<file path="config.mk">
export PLATFORM = asap7
export DESIGN_NAME = e203_cg_sched
export DESIGN_NICKNAME = d
export VERILOG_FILES = /design/src/rtl/e203_cg_sched.sv
export SDC_FILE = /design/constraint.sdc
export NUM_CORES = 1
export LEC_CHECK = 0
export ABC_AREA = 1
export BUFFER_PORTS_ARGS = -buffer_cell BUFx2_ASAP7_75t_R
export CAP_MARGIN = 30
export CELL_PAD_IN_SITES_DETAIL_PLACEMENT = 1
export CELL_PAD_IN_SITES_GLOBAL_PLACEMENT = 1
export CORE_ASPECT_RATIO = 1.25
export CORE_MARGIN = 1
export CORE_UTILIZATION = 46
export CORNER = TC
export CTS_BUF_LIST = BUFx8_ASAP7_75t_R BUFx16f_ASAP7_75t_R
export DETAILED_ROUTE_END_ITERATION = 12
export PLACE_DENSITY_LB_ADDON = 0.1
export SYNTH_ARGS = -nofsm -noshare
export SYNTH_HDL_FRONTEND = slang
export SYNTH_SLANG_ARGS = --single-unit
</file>
<file path="constraint.sdc">
# times in ps, capacitances in fF
create_clock -name clk -period 230 [get_ports clk]
set_clock_uncertainty 10 [all_clocks]
set_input_delay 34.5 -clock clk [delete_from_list [all_inputs] [get_ports clk]]
set_output_delay 34.5 -clock clk [all_outputs]
set_load 0.5 [all_outputs]
</file>
<file path="src/rtl/e203_cg_sched.sv">
// -----------------------------------------------------------------------------
// e203_cg_sched
// Clock-gating scheduler for the E203 core.
//
// Decides, cycle by cycle, the clock enables for the gated units
// (bit 0=IFU, 1=EXU, 2=LSU, 3=BIU, 4=ITCM, 5=DTCM). Each unit has its own idle
// hysteresis. The block also sequences core sleep entry and exit around WFI:
// RUN -> DRAIN -> SLEEP -> WAKE -> RUN.
//
// Ports:
//   clk            core clock (ungated)
//   rst            synchronous, active-high reset
//   test_mode      DFT override; forces every enable high
//   core_cgstop    software gating disable; forces every enable high
//   unit_active    per-unit busy indication
//   core_wfi       core requests sleep (level)
//   wake_req       wake event, such as an interrupt or debug request (level)
//   unit_clk_en    per-unit clock-gate enable
//   core_clk_en    core-level clock-gate enable
//   core_sleep_ack sleep granted; the core clock is off
// -----------------------------------------------------------------------------
module e203_cg_sched #(
    parameter int N_UNIT    = 6,
    parameter int IDLE_HOLD = 8,   // legal range 1..15
    parameter int WAKE_DLY  = 2    // legal range 1..15
) (
    input  logic              clk,
    input  logic              rst,
    input  logic              test_mode,
    input  logic              core_cgstop,
    input  logic [N_UNIT-1:0] unit_active,
    input  logic              core_wfi,
    input  logic              wake_req,
    output logic [N_UNIT-1:0] unit_clk_en,
    output logic              core_clk_en,
    output logic              core_sleep_ack
);

    typedef enum logic [1:0] {
        ST_RUN   = 2'd0,
        ST_DRAIN = 2'd1,
        ST_SLEEP = 2'd2,
        ST_WAKE  = 2'd3
    } state_t;

    localparam logic [3:0] HOLD_MAX = 4'(IDLE_HOLD - 1);
    localparam logic [3:0] WAKE_MAX = 4'(WAKE_DLY - 1);

    state_t            state_q, state_d;
    logic [3:0]        wk_cnt_q, wk_cnt_d;
    logic              ack_q, ack_d;
    logic [N_UNIT-1:0] en_q, en_d;
    logic [3:0]        cnt_q [N_UNIT];
    logic [3:0]        cnt_d [N_UNIT];
    logic              ovr_s;
    logic              wake_all_s;

    // Override is purely combinational; internal state keeps advancing.
    always_comb begin
        ovr_s = test_mode | core_cgstop;
    end

    // Sleep FSM next-state and wake delay counter.
    always_comb begin
        state_d  = state_q;
        wk_cnt_d = 4'd0;
        case (state_q)
            ST_RUN: begin
                if (core_wfi && !wake_req) begin
                    state_d = ST_DRAIN;
                end else begin
                    state_d = ST_RUN;
                end
            end
            ST_DRAIN: begin
                // Abort wins over sleep entry.
                if (wake_req || !core_wfi) begin
                    state_d = ST_RUN;
                end else if (unit_active == '0) begin
                    state_d = ST_SLEEP;
                end else begin
                    state_d = ST_DRAIN;
                end
            end
            ST_SLEEP: begin
                if (wake_req) begin
                    state_d = ST_WAKE;
                end else begin
                    state_d = ST_SLEEP;
                end
            end
            ST_WAKE: begin
                if (wk_cnt_q == WAKE_MAX) begin
                    state_d  = ST_RUN;
                    wk_cnt_d = 4'd0;
                end else begin
                    state_d  = ST_WAKE;
                    wk_cnt_d = wk_cnt_q + 4'd1;
                end
            end
            default: begin
                state_d  = ST_RUN;
                wk_cnt_d = 4'd0;
            end
        endcase
        ack_d = (state_d == ST_SLEEP);
    end

    // Units must already be enabled on the edge that enters WAKE, so the
    // SLEEP->WAKE transition is treated the same as being in WAKE.
    always_comb begin
        wake_all_s = (state_q == ST_WAKE) || (state_d == ST_WAKE);
    end

    // Per-unit idle hysteresis; the counter saturates at IDLE_HOLD-1.
    always_comb begin
        en_d = en_q;
        for (int i = 0; i < N_UNIT; i++) begin
            cnt_d[i] = cnt_q[i];
            if (wake_all_s) begin
                en_d[i]  = 1'b1;
                cnt_d[i] = 4'd0;
            end else if (state_q == ST_SLEEP) begin
                en_d[i]  = 1'b0;
                cnt_d[i] = 4'd0;
            end else if (unit_active[i]) begin
                en_d[i]  = 1'b1;
                cnt_d[i] = 4'd0;
            end else if (cnt_q[i] == HOLD_MAX) begin
                en_d[i]  = 1'b0;
                cnt_d[i] = cnt_q[i];
            end else begin
                en_d[i]  = en_q[i];
                cnt_d[i] = cnt_q[i] + 4'd1;
            end
        end
    end

    // State register for the FSM, counters, enables and sleep ack.
    always_ff @(posedge clk) begin
        if (rst) begin
            state_q  <= ST_RUN;
            wk_cnt_q <= 4'd0;
            ack_q    <= 1'b0;
            en_q     <= '1;
            for (int i = 0; i < N_UNIT; i++) begin
                cnt_q[i] <= 4'd0;
            end
        end else begin
            state_q  <= state_d;
            wk_cnt_q <= wk_cnt_d;
            ack_q    <= ack_d;
            en_q     <= en_d;
            for (int i = 0; i < N_UNIT; i++) begin
                cnt_q[i] <= cnt_d[i];
            end
        end
    end

    // Output mapping: registered state combined with the override.
    always_comb begin
        unit_clk_en    = en_q | {N_UNIT{ovr_s}};
        core_clk_en    = (state_q != ST_SLEEP) | ovr_s;
        core_sleep_ack = ack_q;
    end

endmodule

</file>
# --- Yosys cells after proc, flatten, opt, wreduce, memory -nomap -nowiden ---
# Memory sizes are Yosys's and may differ from the RTL's.
# Cells that the tools add are included.
word_totals:
  inputBits: 12
  memories: 1
  ram_bits: 24
  register_bits: 13
  word_cells: 112
mem_list:
  columns: ["memory", "depth", "width", "rd", "rd_ports_with_merged_regs", "write_ports", "line_no", "source"]
  rows:
  - ["cnt_q", 6, 4, 6, 0, 6, "53", "logic [3:0] cnt_q [N_UNIT];"]
classes:
  bitwise_logic: 10
  n_eq_ne: 13
  mux: 57
  n_reduce_logical: 15
  add_sub_neg: 7
op_table:
  columns: ["cell", "count"]
  rows:
  - ["$mux 4", 30]
  - ["$add 4x1->4 const B", 7]
  - ["$eq 4x3->1 const B", 6]
  - ["$mux 1", 23]
  - ["$reduce_bool 3->1", 6]
  - ["$eq 2x2->1 const B", 4]
  - ["$or 1x1->1", 8]
  - ["$pmux 2 s4", 1]
  - ["$logic_not 6->1", 1]
  - ["$mux 2", 3]
  - ["$or 6x6->6", 1]
  - ["$eq 4x1->1 const B", 1]
  - ["$reduce_or 3->1", 1]
  - ["$eq 2x1->1 const B", 1]
  - ["$logic_not 1->1", 2]
  - ["$logic_not 2->1", 1]
  - ["$logic_or 1x1->1", 2]
  - ["$ne 2x2->1 const B", 1]
  - ["$reduce_or 2->1", 1]
  - ["$logic_and 1x1->1", 1]
  - ["$not 1->1", 1]

# --- Depth between registers and ports, before layout ---
# Gate-level depths: netlist (run 1).
depth:
  depth_word: 8
  mapped_depth: 6
  depth_no_buf: 6

# --- Worst setup path before layout (run 1) ---
# No wires, ideal clock.
synth_path:
  path_type: "register -> register"
  from: "register state_q[0]"
  to: "register state_q[0]"
  n_path_buf: 0
  setup_ps: 16.1
  setup_slack_ps: 36.2
  period_less_slack_ps: 193.8
  path_stages_with_launch: 6
  required_time_ps: 203.9
  arrival_ps: 167.7
  cell_sequence: "DFFHQNx1 -> INVx1 -> OR3x1 -> AND2x2 -> NAND2x2 -> AND2x4"
synth_between:
  elab_chain_len: 2
  elab_cells_between_ends: 5
  classes_between: "eq/ne: 3; mux: 1; reduce/logical: 1"
synth_lines:
  columns: ["item", "line_no", "source"]
  rows:
  - ["from (decl)", "49", "state_t state_q, state_d;"]
  - ["from (signal assigned)", "150", "state_q <= state_d;"]
  - ["$eq 2x2->1 (tied with other cells)", "67", "case (state_q)"]
  - ["$pmux 2 s4 *", "67", null]
# Every way passes the cells marked *; elsewhere a longest branch is shown, timed or not.
# A chain may end at the register's enable or synchronous reset.

# --- Worst setup path in the final report (run 1) ---
layout_path:
  from: "register state_q[1]"
  to: "output port core_clk_en"
layout_between:
  elab_chain_len: 2
layout_lines:
  columns: ["item", "line_no", "source"]
  rows:
  - ["$ne 2x2->1", "163", "core_clk_en = (state_q != ST_SLEEP) | ovr_s;"]
  - ["$or 1x1->1", "163", null]
  - ["to (decl)", "35", "output logic core_clk_en,"]
# No other way between the ends.

==> results.md, run 1 <==
- Status: finished clean
- Crit path time final: 228 ps
- Rows: 29
- Avg Inst Size Synth: between 0.1 and 0.15 sq um
- Final Core Density: 56.4%
- First-pass GRT wire length: between 600 and 700 um
- Reg clk slew, reported paths: between 15 and 20 ps
- Largest net degree at the start of global routing: 12
- R2R Path End: en_q[2]
- Post-Synthesis Cells: roughly 180
- Post-DRT Antenna Nets: 0
- DRT iter0 DRCs: 10
- Final hold vios: 0
- Worst Hold End: en_q[1]
- Vias/cell: 5.66
- Core area: 49.5 sq um
- CP Max Fanout: 2
- CTS Root Cell: BUFx8
- Slowest CP cell: DFFHQNx2
- RSZ-0062 raised after global routing: true
- Pre-Repair DR Iteration Count: 3
- Distinct cells, synth: 21
- CP Class: flip-flop to primary output
- HP Start: unit_active[1]
- Yosys reg bits: 37
- Pwr Density: 13500 nW/um^2
- CTS Hold Bufs: 0
- Hold Slack: between 1.5 and 2 ps
- CTS tree: built
- Die width: 8.40 um
- Overflow after GRT: 0
- FF-to-FF path depth: 5
- Layout Nets: 216
- H-tree Lvls: 2
- Critical Path End Type: primary output
- P&R area growth vs syn: 18.6%
- Tot GR Track Use: 6.69%
- Max_cap viols: 0
- WP data required: around 190 ps
- I/O Pins: 20
- HP Class: input pin to flip-flop
- Max Freq: 4380 MHz
- Number of synthesis warnings: 1
- WP data arrival: 184 ps
- Slew Viols, Final: 0
- Max clock buf depth: 2
- Reg2reg setup slack: around 15 ps
- Die height: about 10 um
- Drc violations: 0
- Seq/Total Area, Yosys: a little under half
- Routed Wire Length: about 410 um
- Pleak: between 20 and 25 nW
- Number of global-route vias before repair: 1624
- Pwr Total: between 0.3 and 0.4 mW
- Max incr delay on CP: 65 ps
- Vias: 1489
- Initial core utilization: between 40% and 50%
- Filler Cell Count: between 300 and 400
- Worst skew pair latency: between 40 and 50 ps
- HPWL after DPL: 328 um
- Antenna cells: 0
- Final worst path period share: between 90% and 100%
- Die area: 83.9 sq um
- Worst r2r src: state_q[1]
- # port buffers: 19
- Proportion of layout cells with a drive suffix above 1: between 30% and 40%
- CP cell instances: INVx3 > NAND2x2 > OR3x1 > BUFx3
- FF/Latch Area: ~11 sq um
- Slew margin rel.: around three quarters
- Sink Count: 37
- Least-Margin Pin Slew: roughly 83 ps
- Area of the multi-input gates: roughly 11 sq um
- CTS Buf Count: 5
- Final setup fails: 0
- Max VDD drop: 2550 uV
- RD Place Congestion: 0.498
- Routed wire length per instance: ~1.6 um
- Worst hold stages: 3
- Mapped Area: about 24 sq um
- Worst Setup Start Kind: flip-flop
- Post-Syn Nets: approximately 190
-- sequential cells by signal (all words and copies together) (netlist names) --
name and flops:
en_q 6, state_q 2, wk_cnt_q 4, core_sleep_ack 1, cnt_q 24
-- placed cells by master (no fill, tap or decap) --
| master | n |
|---|---|
| AND2x4 | 1 |
| DFFHQNx2 | 1 |
| INVx3 | 2 |
| XOR2x2 | 7 |
| NAND3x1 | 1 |
| DFFHQNx1 | 36 |
| OR3x1 | 15 |
| OA211x2 | 6 |
| OAI21x1 | 15 |
| AND3x1 | 15 |
| OA21x2 | 12 |
| BUFx2 | 18 |
| NAND2x1 | 7 |
| NOR2x2 | 1 |
| BUFx8 | 6 |
| OR4x1 | 6 |
| OR2x2 | 1 |
| AND2x2 | 3 |
| NOR2x1 | 5 |
| BUFx3 | 5 |
| AOI21x1 | 6 |
| NAND2x2 | 2 |
| NOR3x1 | 1 |
| INVx1 | 33 |
-- cell type report --
class / instances / area share (%)
multi-input cells: 104 / 39.5
clock inverters: 2 / 0.418
flip-flops and latches: 37 / 38.7
clock buffers: 6 / 3.76
well taps: 58 / 6.06
repair buffers: 23 / 6.27
inverters: 33 / 5.27
-- worst max-delay path by stage --
stage,slack [ps],to,depth (start not counted),startpoint
floorplan,36,state_q[0],5,state_q[0]
global placement,18,en_q[3],4,state_q[1]
detailed placement,12,en_q[2],4,state_q[1]
CTS,1,core_clk_en,4,state_q[1]
global route,-4,core_clk_en,4,state_q[1]
finish,2,core_clk_en,4,state_q[1]
-- layer usage --
layer  track usage [%]  vias to the layer above  routed length (um)
M3                14.9                       55                 220
M6                   0                        0                   0
M2                12.1                      787                 144
M5                2.36                        0                  10
M7                   0                        -                   0
M4                3.05                       10                  35
M1                   -                      637                   -
-- what timing repair did --
item | CTS | global route
setup endpoints to repair | 1 | 1
cloned | 0 | 0
hold endpoints to repair | 0 | 0
setup buffers | 2 | 0
resized for setup | 2 | 1
-- synthesized netlist by cell type --
cell	count	area [sq um]
OR3x1	15	1.31
INVx3	1	0.0729
XOR2x2	7	1.12
INVx1	32	1.40
NOR3x1	1	0.160
NAND2x2	1	0.146
NAND2x1	8	0.700
BUFx6f	2	0.292
OR4x1	6	0.612
DFFHQNx1	37	10.8
NAND3x1	1	0.160
OR2x2	1	0.0875
AND3x1	15	1.31
OA21x2	12	1.22
AND2x4	1	0.146
AOI21x1	6	0.700
OA211x2	6	0.700
AND2x2	3	0.262
NOR2x2	1	0.146
OAI21x1	15	1.75
NOR2x1	5	0.437
-- worst max-delay path: cells and delay by family, from the launching register on --
family        cells  cell delay [ps]
simple gates      2               38
buf+inv           2               33
flops             1               65
-- where the power goes --
| group | internal, mW | total [mW] | switching (mW) |
|---|---|---|---|
| clock | 0.0909 | 0.156 | 0.0648 |
| sequential | 0.195 | 0.200 | 0.00500 |
| combinational | 0.0115 | 0.0227 | 0.0112 |
| total | 0.297 | 0.378 | 0.0810 |
-- through the flow --
step	setup TNS [ps]	instance area [sq um]	setup slack, ps	std cells
after floorplan	0	23.5	36.2	176
after global placement	0	26.5	18.4	253
after detailed placement	0	26.5	12.3	253
after CTS	0	27.9	0.982	263
after global routing	-4.38	27.9	-4.38	263
final	0	27.9	1.80	263
-- kinds of logic after synthesis --
| family | Yosys count | share of synthesized area (%) |
|---|---|---|
| simple gates | 58 | 23.3 |
| compound gates | 39 | 18.6 |
| flops | 37 | 45.8 |
| buf+inv | 35 | 7.50 |
| xor+xnor | 7 | 4.77 |
Power figures use the tool's default switching activity.
==> run 2: changes to the inputs <==
--- a/config.mk
+++ b/config.mk
@@ -17,6 +17,7 @@
 export CTS_BUF_LIST = BUFx8_ASAP7_75t_R BUFx16f_ASAP7_75t_R
 export DETAILED_ROUTE_END_ITERATION = 12
 export PLACE_DENSITY_LB_ADDON = 0.1
+export SETUP_SLACK_MARGIN = 15.0
 export SYNTH_ARGS = -nofsm -noshare
 export SYNTH_HDL_FRONTEND = slang
 export SYNTH_SLANG_ARGS = --single-unit
==> results.md, run 2 (synthesized netlist as in run 1, its figures left out) <==
- Die area: between 80 and 90 sq um
- FF/Latch Area: 10.8 sq um
- Proportion of layout cells with a drive suffix above 1: around 33%
- Slew Viols, Final: 0
- Max incr delay on CP: 65 ps
- # port buffers: 19
- Slew margin rel.: 77.3%
- Rows: 29
- Pwr Density: 13500 nW/um^2
- Critical Path End Type: primary output
- Largest register FFs: 24
- Initial core utilization: ~48%
- Max_cap viols: 0
- Hold Slack: 1.81 ps
- Layout Nets: approximately 220
- CTS tree: built
- Post-DRT Antenna Nets: 0
- HPWL after DPL: 328 um
- Max Freq: around 4400 MHz
- Worst hold stages: 3
- Routed Wire Length: between 400 and 500 um
- Worst Setup Start Kind: flip-flop
- CTS Buf Count: 5
- Max clock buf depth: 2
- Vias: 1494
- Area of the multi-input gates: approximately 11 sq um
- Die width: 8.40 um
- Sink Count: 37
- Worst r2r src: state_q[1]
- Pre-Repair DR Iteration Count: 2
- Filler Cell Count: between 300 and 400
- Least-Margin Pin Slew: 72.7 ps
- Most frequent cells in the layout: 36 x DFFHQNx1, 33 x INVx1, 18 x BUFx2
- Overflow after GRT: 0
- Combinational power share: about 6%
- Final hold vios: 0
- CTS Hold Bufs: 0
- Reg clk slew, reported paths: 15 ps
- Top Registers: cnt_q x24, en_q x6, wk_cnt_q x4
- Placed Instances: 253
- WP data arrival: between 150 and 200 ps
- Slowest CP cell: DFFHQNx2
- DRT iter0 DRCs: 14
- P_int: slightly below 0.3 mW
- Largest net degree at the start of global routing: 12
- Switching Fraction: between 20% and 30%
- Drc violations: 0
- Power share of the clock group: roughly two fifths
- Reg2reg setup slack: between 4 and 5 ps
- Core area: 49.5 sq um
- RSZ-0062 raised after global routing: true
- FF-to-FF path depth: 7
- Worst Hold End: en_q[1]
- Final worst path period share: 99.4%
- Status: finished clean
- I/O Pins: 20
- Max VDD drop: between 2000 and 3000 uV
- R2R Path End: state_q[0]
- Layout Cells excl Fill: around 260
- Die height: 10.0 um
- Crit path max-delay family: flip-flops
- CP Max Fanout: 2
- WP data required: ~190 ps
- Final setup fails: 0
- CTS Root Cell: BUFx8
- P&R area growth vs syn: 19.5%
- CP cell instances: INVx3 > NAND2x2 > OR3x1 > BUFx3
- Reg with most FFs: cnt_q
- Sequential power share: a little over half
- CP Class: flip-flop to primary output
- HP Class: input pin to flip-flop
- Sw Pwr: a little over 0.08 mW
- Tot GR Track Use: between 6 and 7%
- HP Start: unit_active[1]
- Worst path bufs/invs: 2
- H-tree Lvls: 2
- Routed wire length per instance: approximately 1.6 um
- Crit path time final: about 230 ps
- Antenna cells: 0
- Worst skew pair latency: between 40 and 50 ps
- Vias/cell: 5.66
- Number of global-route vias before repair: between 1500 and 2000
- Most common cell after layout, fill and taps aside: DFFHQNx1
- RD Place Congestion: 0.498
- Pleak: 25.5 nW
- First-pass GRT wire length: about 690 um
[run 2: changes by cell type in the layout (fill, tap and decap cells not counted)]
cell | before | now
AND3x1 | 15 | 12
AND3x2 | 0 | 3
BUFx6f | 0 | 1
[run 2: worst max-delay path by stage]
stage | from | cells past startpoint | slack, ps | to
detailed placement | state_q[1] | 4 | 12 | en_q[2]
finish | state_q[1] | 4 | 1 | core_clk_en
global placement | state_q[1] | 4 | 18 | en_q[3]
floorplan | state_q[0] | 5 | 36 | state_q[0]
global route | state_q[1] | 4 | -4 | core_clk_en
CTS | state_q[1] | 4 | 1 | core_clk_en
[run 2: power groups by stage]
stage	clock network, mW	registers [mW]	logic, mW
finish	0.156	0.200	0.0229
global route	0.164	0.200	0.0241
CTS	0.159	0.200	0.0229
detailed placement	0	0.206	0.0228
global placement	0	0.205	0.0223
floorplan	0	0.205	0.0160
[run 2: routing by layer]
metal | wire length, um | global-route usage (%) | vias up
M7 | 0 | 0 | -
M4 | 31 | 3.05 | 12
M2 | 148 | 12.1 | 801
M1 | - | - | 639
M3 | 221 | 14.9 | 42
M6 | 0 | 0 | 0
M5 | 10 | 2.36 | 0
[run 2: final cells by class]
cell class | count | area share (%)
Multi-Input combinational cell | 104 | 39.4
Tap cell | 58 | 6.02
Inverter | 33 | 5.24
Clock inverter | 2 | 0.415
Clock buffer | 6 | 3.73
Timing Repair Buffer | 24 | 6.74
Sequential cell | 37 | 38.4
[run 2: per-stage QoR]
stage          TNS, ps  cell area [sq um]  utilization, %  setup WS (ps)  power, mW
6_report             0               28.1            56.8           1.48      0.378
5_1_grt          -6.33               28.1            56.8          -4.12      0.388
4_1_cts              0               27.9            56.4          0.982      0.381
3_5_place_dp         0               26.5            53.6           12.3      0.228
3_3_place_gp         0               26.5            53.6           18.4      0.228
2_1_floorplan        0               23.5               -           36.2      0.221
[run 2: repair_timing]
| item | 4_1_cts | 5_1_grt |
|---|---|---|
| pin swaps | 0 | 3 |
| setup endpoints to repair | 7 | 8 |
| setup buffers | 2 | 1 |
| cloned | 0 | 0 |
| resized for setup | 2 | 6 |
[run 2: worst register-to-register path, stage delays in order (launching register included)]
cell and delay [ps]:
DFFHQNx2 65, BUFx3 25, BUFx6f 20, NOR2x2 13, OAI21x1 20, AND2x2 28, NAND2x2 13, AND2x4 20
==> run 3: changes to the inputs <==
--- a/config.mk
+++ b/config.mk
@@ -12,9 +12,9 @@
 export CELL_PAD_IN_SITES_GLOBAL_PLACEMENT = 1
 export CORE_ASPECT_RATIO = 1.25
 export CORE_MARGIN = 1
-export CORE_UTILIZATION = 46
+export CORE_UTILIZATION = 35
 export CORNER = TC
-export CTS_BUF_LIST = BUFx8_ASAP7_75t_R BUFx16f_ASAP7_75t_R
+export CTS_CLUSTER_DIAMETER = 25
 export DETAILED_ROUTE_END_ITERATION = 12
 export PLACE_DENSITY_LB_ADDON = 0.1
 export SETUP_SLACK_MARGIN = 15.0
==> results.md, run 3 (synthesized netlist as in run 1, its figures left out) <==
- Layout Nets: between 200 and 250
- Worst setup margin: -9.76 ps
- Vias/cell: between 5 and 6
- Reg2reg setup slack: between 10 and 15 ps
- Reg clk slew, reported paths: around 31 ps
- Critical Path End Type: primary output
- Die width: roughly 9.3 um
- Slowest CP cell: DFFHQNx2
- Routed Wire Length: ~430 um
- Routed wire length per instance: 1.51 um
- RD Place Congestion: between 0.5 and 0.6
- CP cell instances: INVx3 > NAND2x2 > OR3x1 > BUFx3
- CP Max Fanout: 2
- RSZ-0062 raised after global routing: true
- Proportion of layout cells with a drive suffix above 1: between 30% and 40%
- Worst skew pair latency: around 51 ps
- M4 usage: under 10%
- Initial core utilization: between 30 and 40%
- Pre-Repair DR Iteration Count: 2
- CTS Buf Count: 5
- CTS tree: built
- Reg with most FFs: cnt_q
- Routed wl M3: 231 um
- M2 Track Usage GR: roughly a tenth
- CP Class: flip-flop to primary output
- Number of global-route vias before repair: ~1600
- I/O Pins: 20
- Largest net degree at the start of global routing: 11
- Finished Cell Area: between 20 and 30 sq um
- CTS Root Cell: BUFx2
- Worst Setup Start Kind: flip-flop
- Post-DRT Antenna Nets: 0
- HP Class: input pin to flip-flop
- H-tree Lvls: 2
- Largest register FFs: 24
- Pleak: between 20 and 30 nW
- Layer with the highest usage: M3
- WP data arrival: 195 ps
- Drc violations: 0
- Max clock buf depth: 2
- Pwr Density: roughly 11000 nW/um^2
- HPWL after DPL: roughly 330 um
- WP data required: 186 ps
- Top Registers: cnt_q x24, en_q x6, wk_cnt_q x4
- Die height: 11.2 um
- Filler Cell Count: approximately 440
- M3 GRT Util: roughly an eighth
- M4 wire len: around 24 um
- Max incr delay on CP: between 70 and 80 ps
- Dpl cell area: between 20 and 30 sq um
- Crit path time final: approximately 240 ps
- DRT iter0 DRCs: 21
- Die area: between 100 and 150 sq um
- Final setup fails: 1
- Status: complete, but fails checks
- Antenna cells: 0
- Hold Slack: 1.90 ps
- Setup Total Neg Slack: -9.76 ps
- Final hold vios: 0
- Core area: 65.0 sq um
- First-pass GRT wire length: a little over 700 um
- Wl on M2: around 160 um
- Failing checks: negative setup slack
- Vias: around 1600
- Pwr Total: 0.315 mW
- Slew margin rel.: between 70% and 80%
- Slew Viols, Final: 0
- Rows: 33
- Overflow after GRT: 0
- Max VDD drop: between 1500 and 2000 uV
- Final worst path period share: 104%
- Max Freq: around 4200 MHz
- Least-Margin Pin Slew: about 77 ps
- Most frequent cells in the layout: 36 x DFFHQNx1, 31 x INVx1, 24 x BUFx2
- P&R area growth vs syn: 22.4%
- DP Worst Slack: roughly 17 ps
- # port buffers: 19
- Max_cap viols: 0
- Most common cell after layout, fill and taps aside: DFFHQNx1
- Tot GR Track Use: 5.35%
- Sink Count: 37
==> run 3: changes by cell type in the layout (fill, tap and decap cells not counted) <==
| cell | previous run | this run |
|---|---|---|
| BUFx2 | 18 | 24 |
| INVx1 | 33 | 31 |
| BUFx8 | 6 | 0 |
| BUFx4f | 0 | 1 |
| INVx2 | 0 | 1 |
| BUFx3 | 5 | 19 |
| AND3x1 | 12 | 14 |
| BUFx6f | 1 | 0 |
| INVx3 | 2 | 1 |
| AND3x2 | 3 | 1 |
==> run 3: where the power goes <==
group | total, mW | internal (mW) | switching, mW
sequential | 0.197 | 0.192 | 0.00505
clock | 0.0927 | 0.0344 | 0.0583
combinational | 0.0246 | 0.0129 | 0.0118
total | 0.315 | 0.239 | 0.0751
==> run 3: layout make-up <==
| cell class | count | area (sq um) | share of cell area [%] |
|---|---|---|---|
| multi-input cells | 104 | 11.1 | 38.4 |
| flip-flops and latches | 37 | 10.8 | 37.5 |
| repair buffers | 37 | 2.97 | 10.3 |
| well taps | 66 | 1.92 | 6.68 |
| inverters | 33 | 1.49 | 5.16 |
| clock buffers | 7 | 0.554 | 1.92 |
==> run 3: routing by layer <==
layer / up-vias / share of wire [%]
M7: - / 0
M6: 0 / 0
M5: 0 / 1.9
M4: 13 / 5.6
M3: 39 / 54
M2: 855 / 38
M1: 664 / -
==> run 3: through the flow <==
stage / utilization [%] / std cells
after floorplan: - / 176
after global routing: 44.3 / 284
after global placement: 41.1 / 261
after CTS: 43.7 / 280
final: 44.3 / 284
after detailed placement: 41.1 / 261
==> run 3: worst paths after layout <==
kind	start	to	cells after the start
worst max-delay path	state_q[1]	core_clk_en	4
worst min-delay path	rst	wk_cnt_q[2]	3
worst max register to register	state_q[1]	state_q[0]	6
worst min register to register	cnt_q[0][3]	cnt_q[0][3]	2
==> run 3: worst max-delay path, delay by kind of cell, from the launching register on <==
| family | cells | cell delay, ps |
|---|---|---|
| flip-flops | 1 | 71 |
| AND/OR/NAND/NOR | 2 | 39 |
| buffers and inverters | 2 | 34 |
==> run 3: repair_timing <==
item / CTS / global route
hold buffers: 6 / 0
endpoints found under the setup margin: 10 / 8
resized for setup: 5 / 6
endpoints found under the hold margin: 6 / 0
setup buffers: 6 / 5
pin swaps: 1 / 2
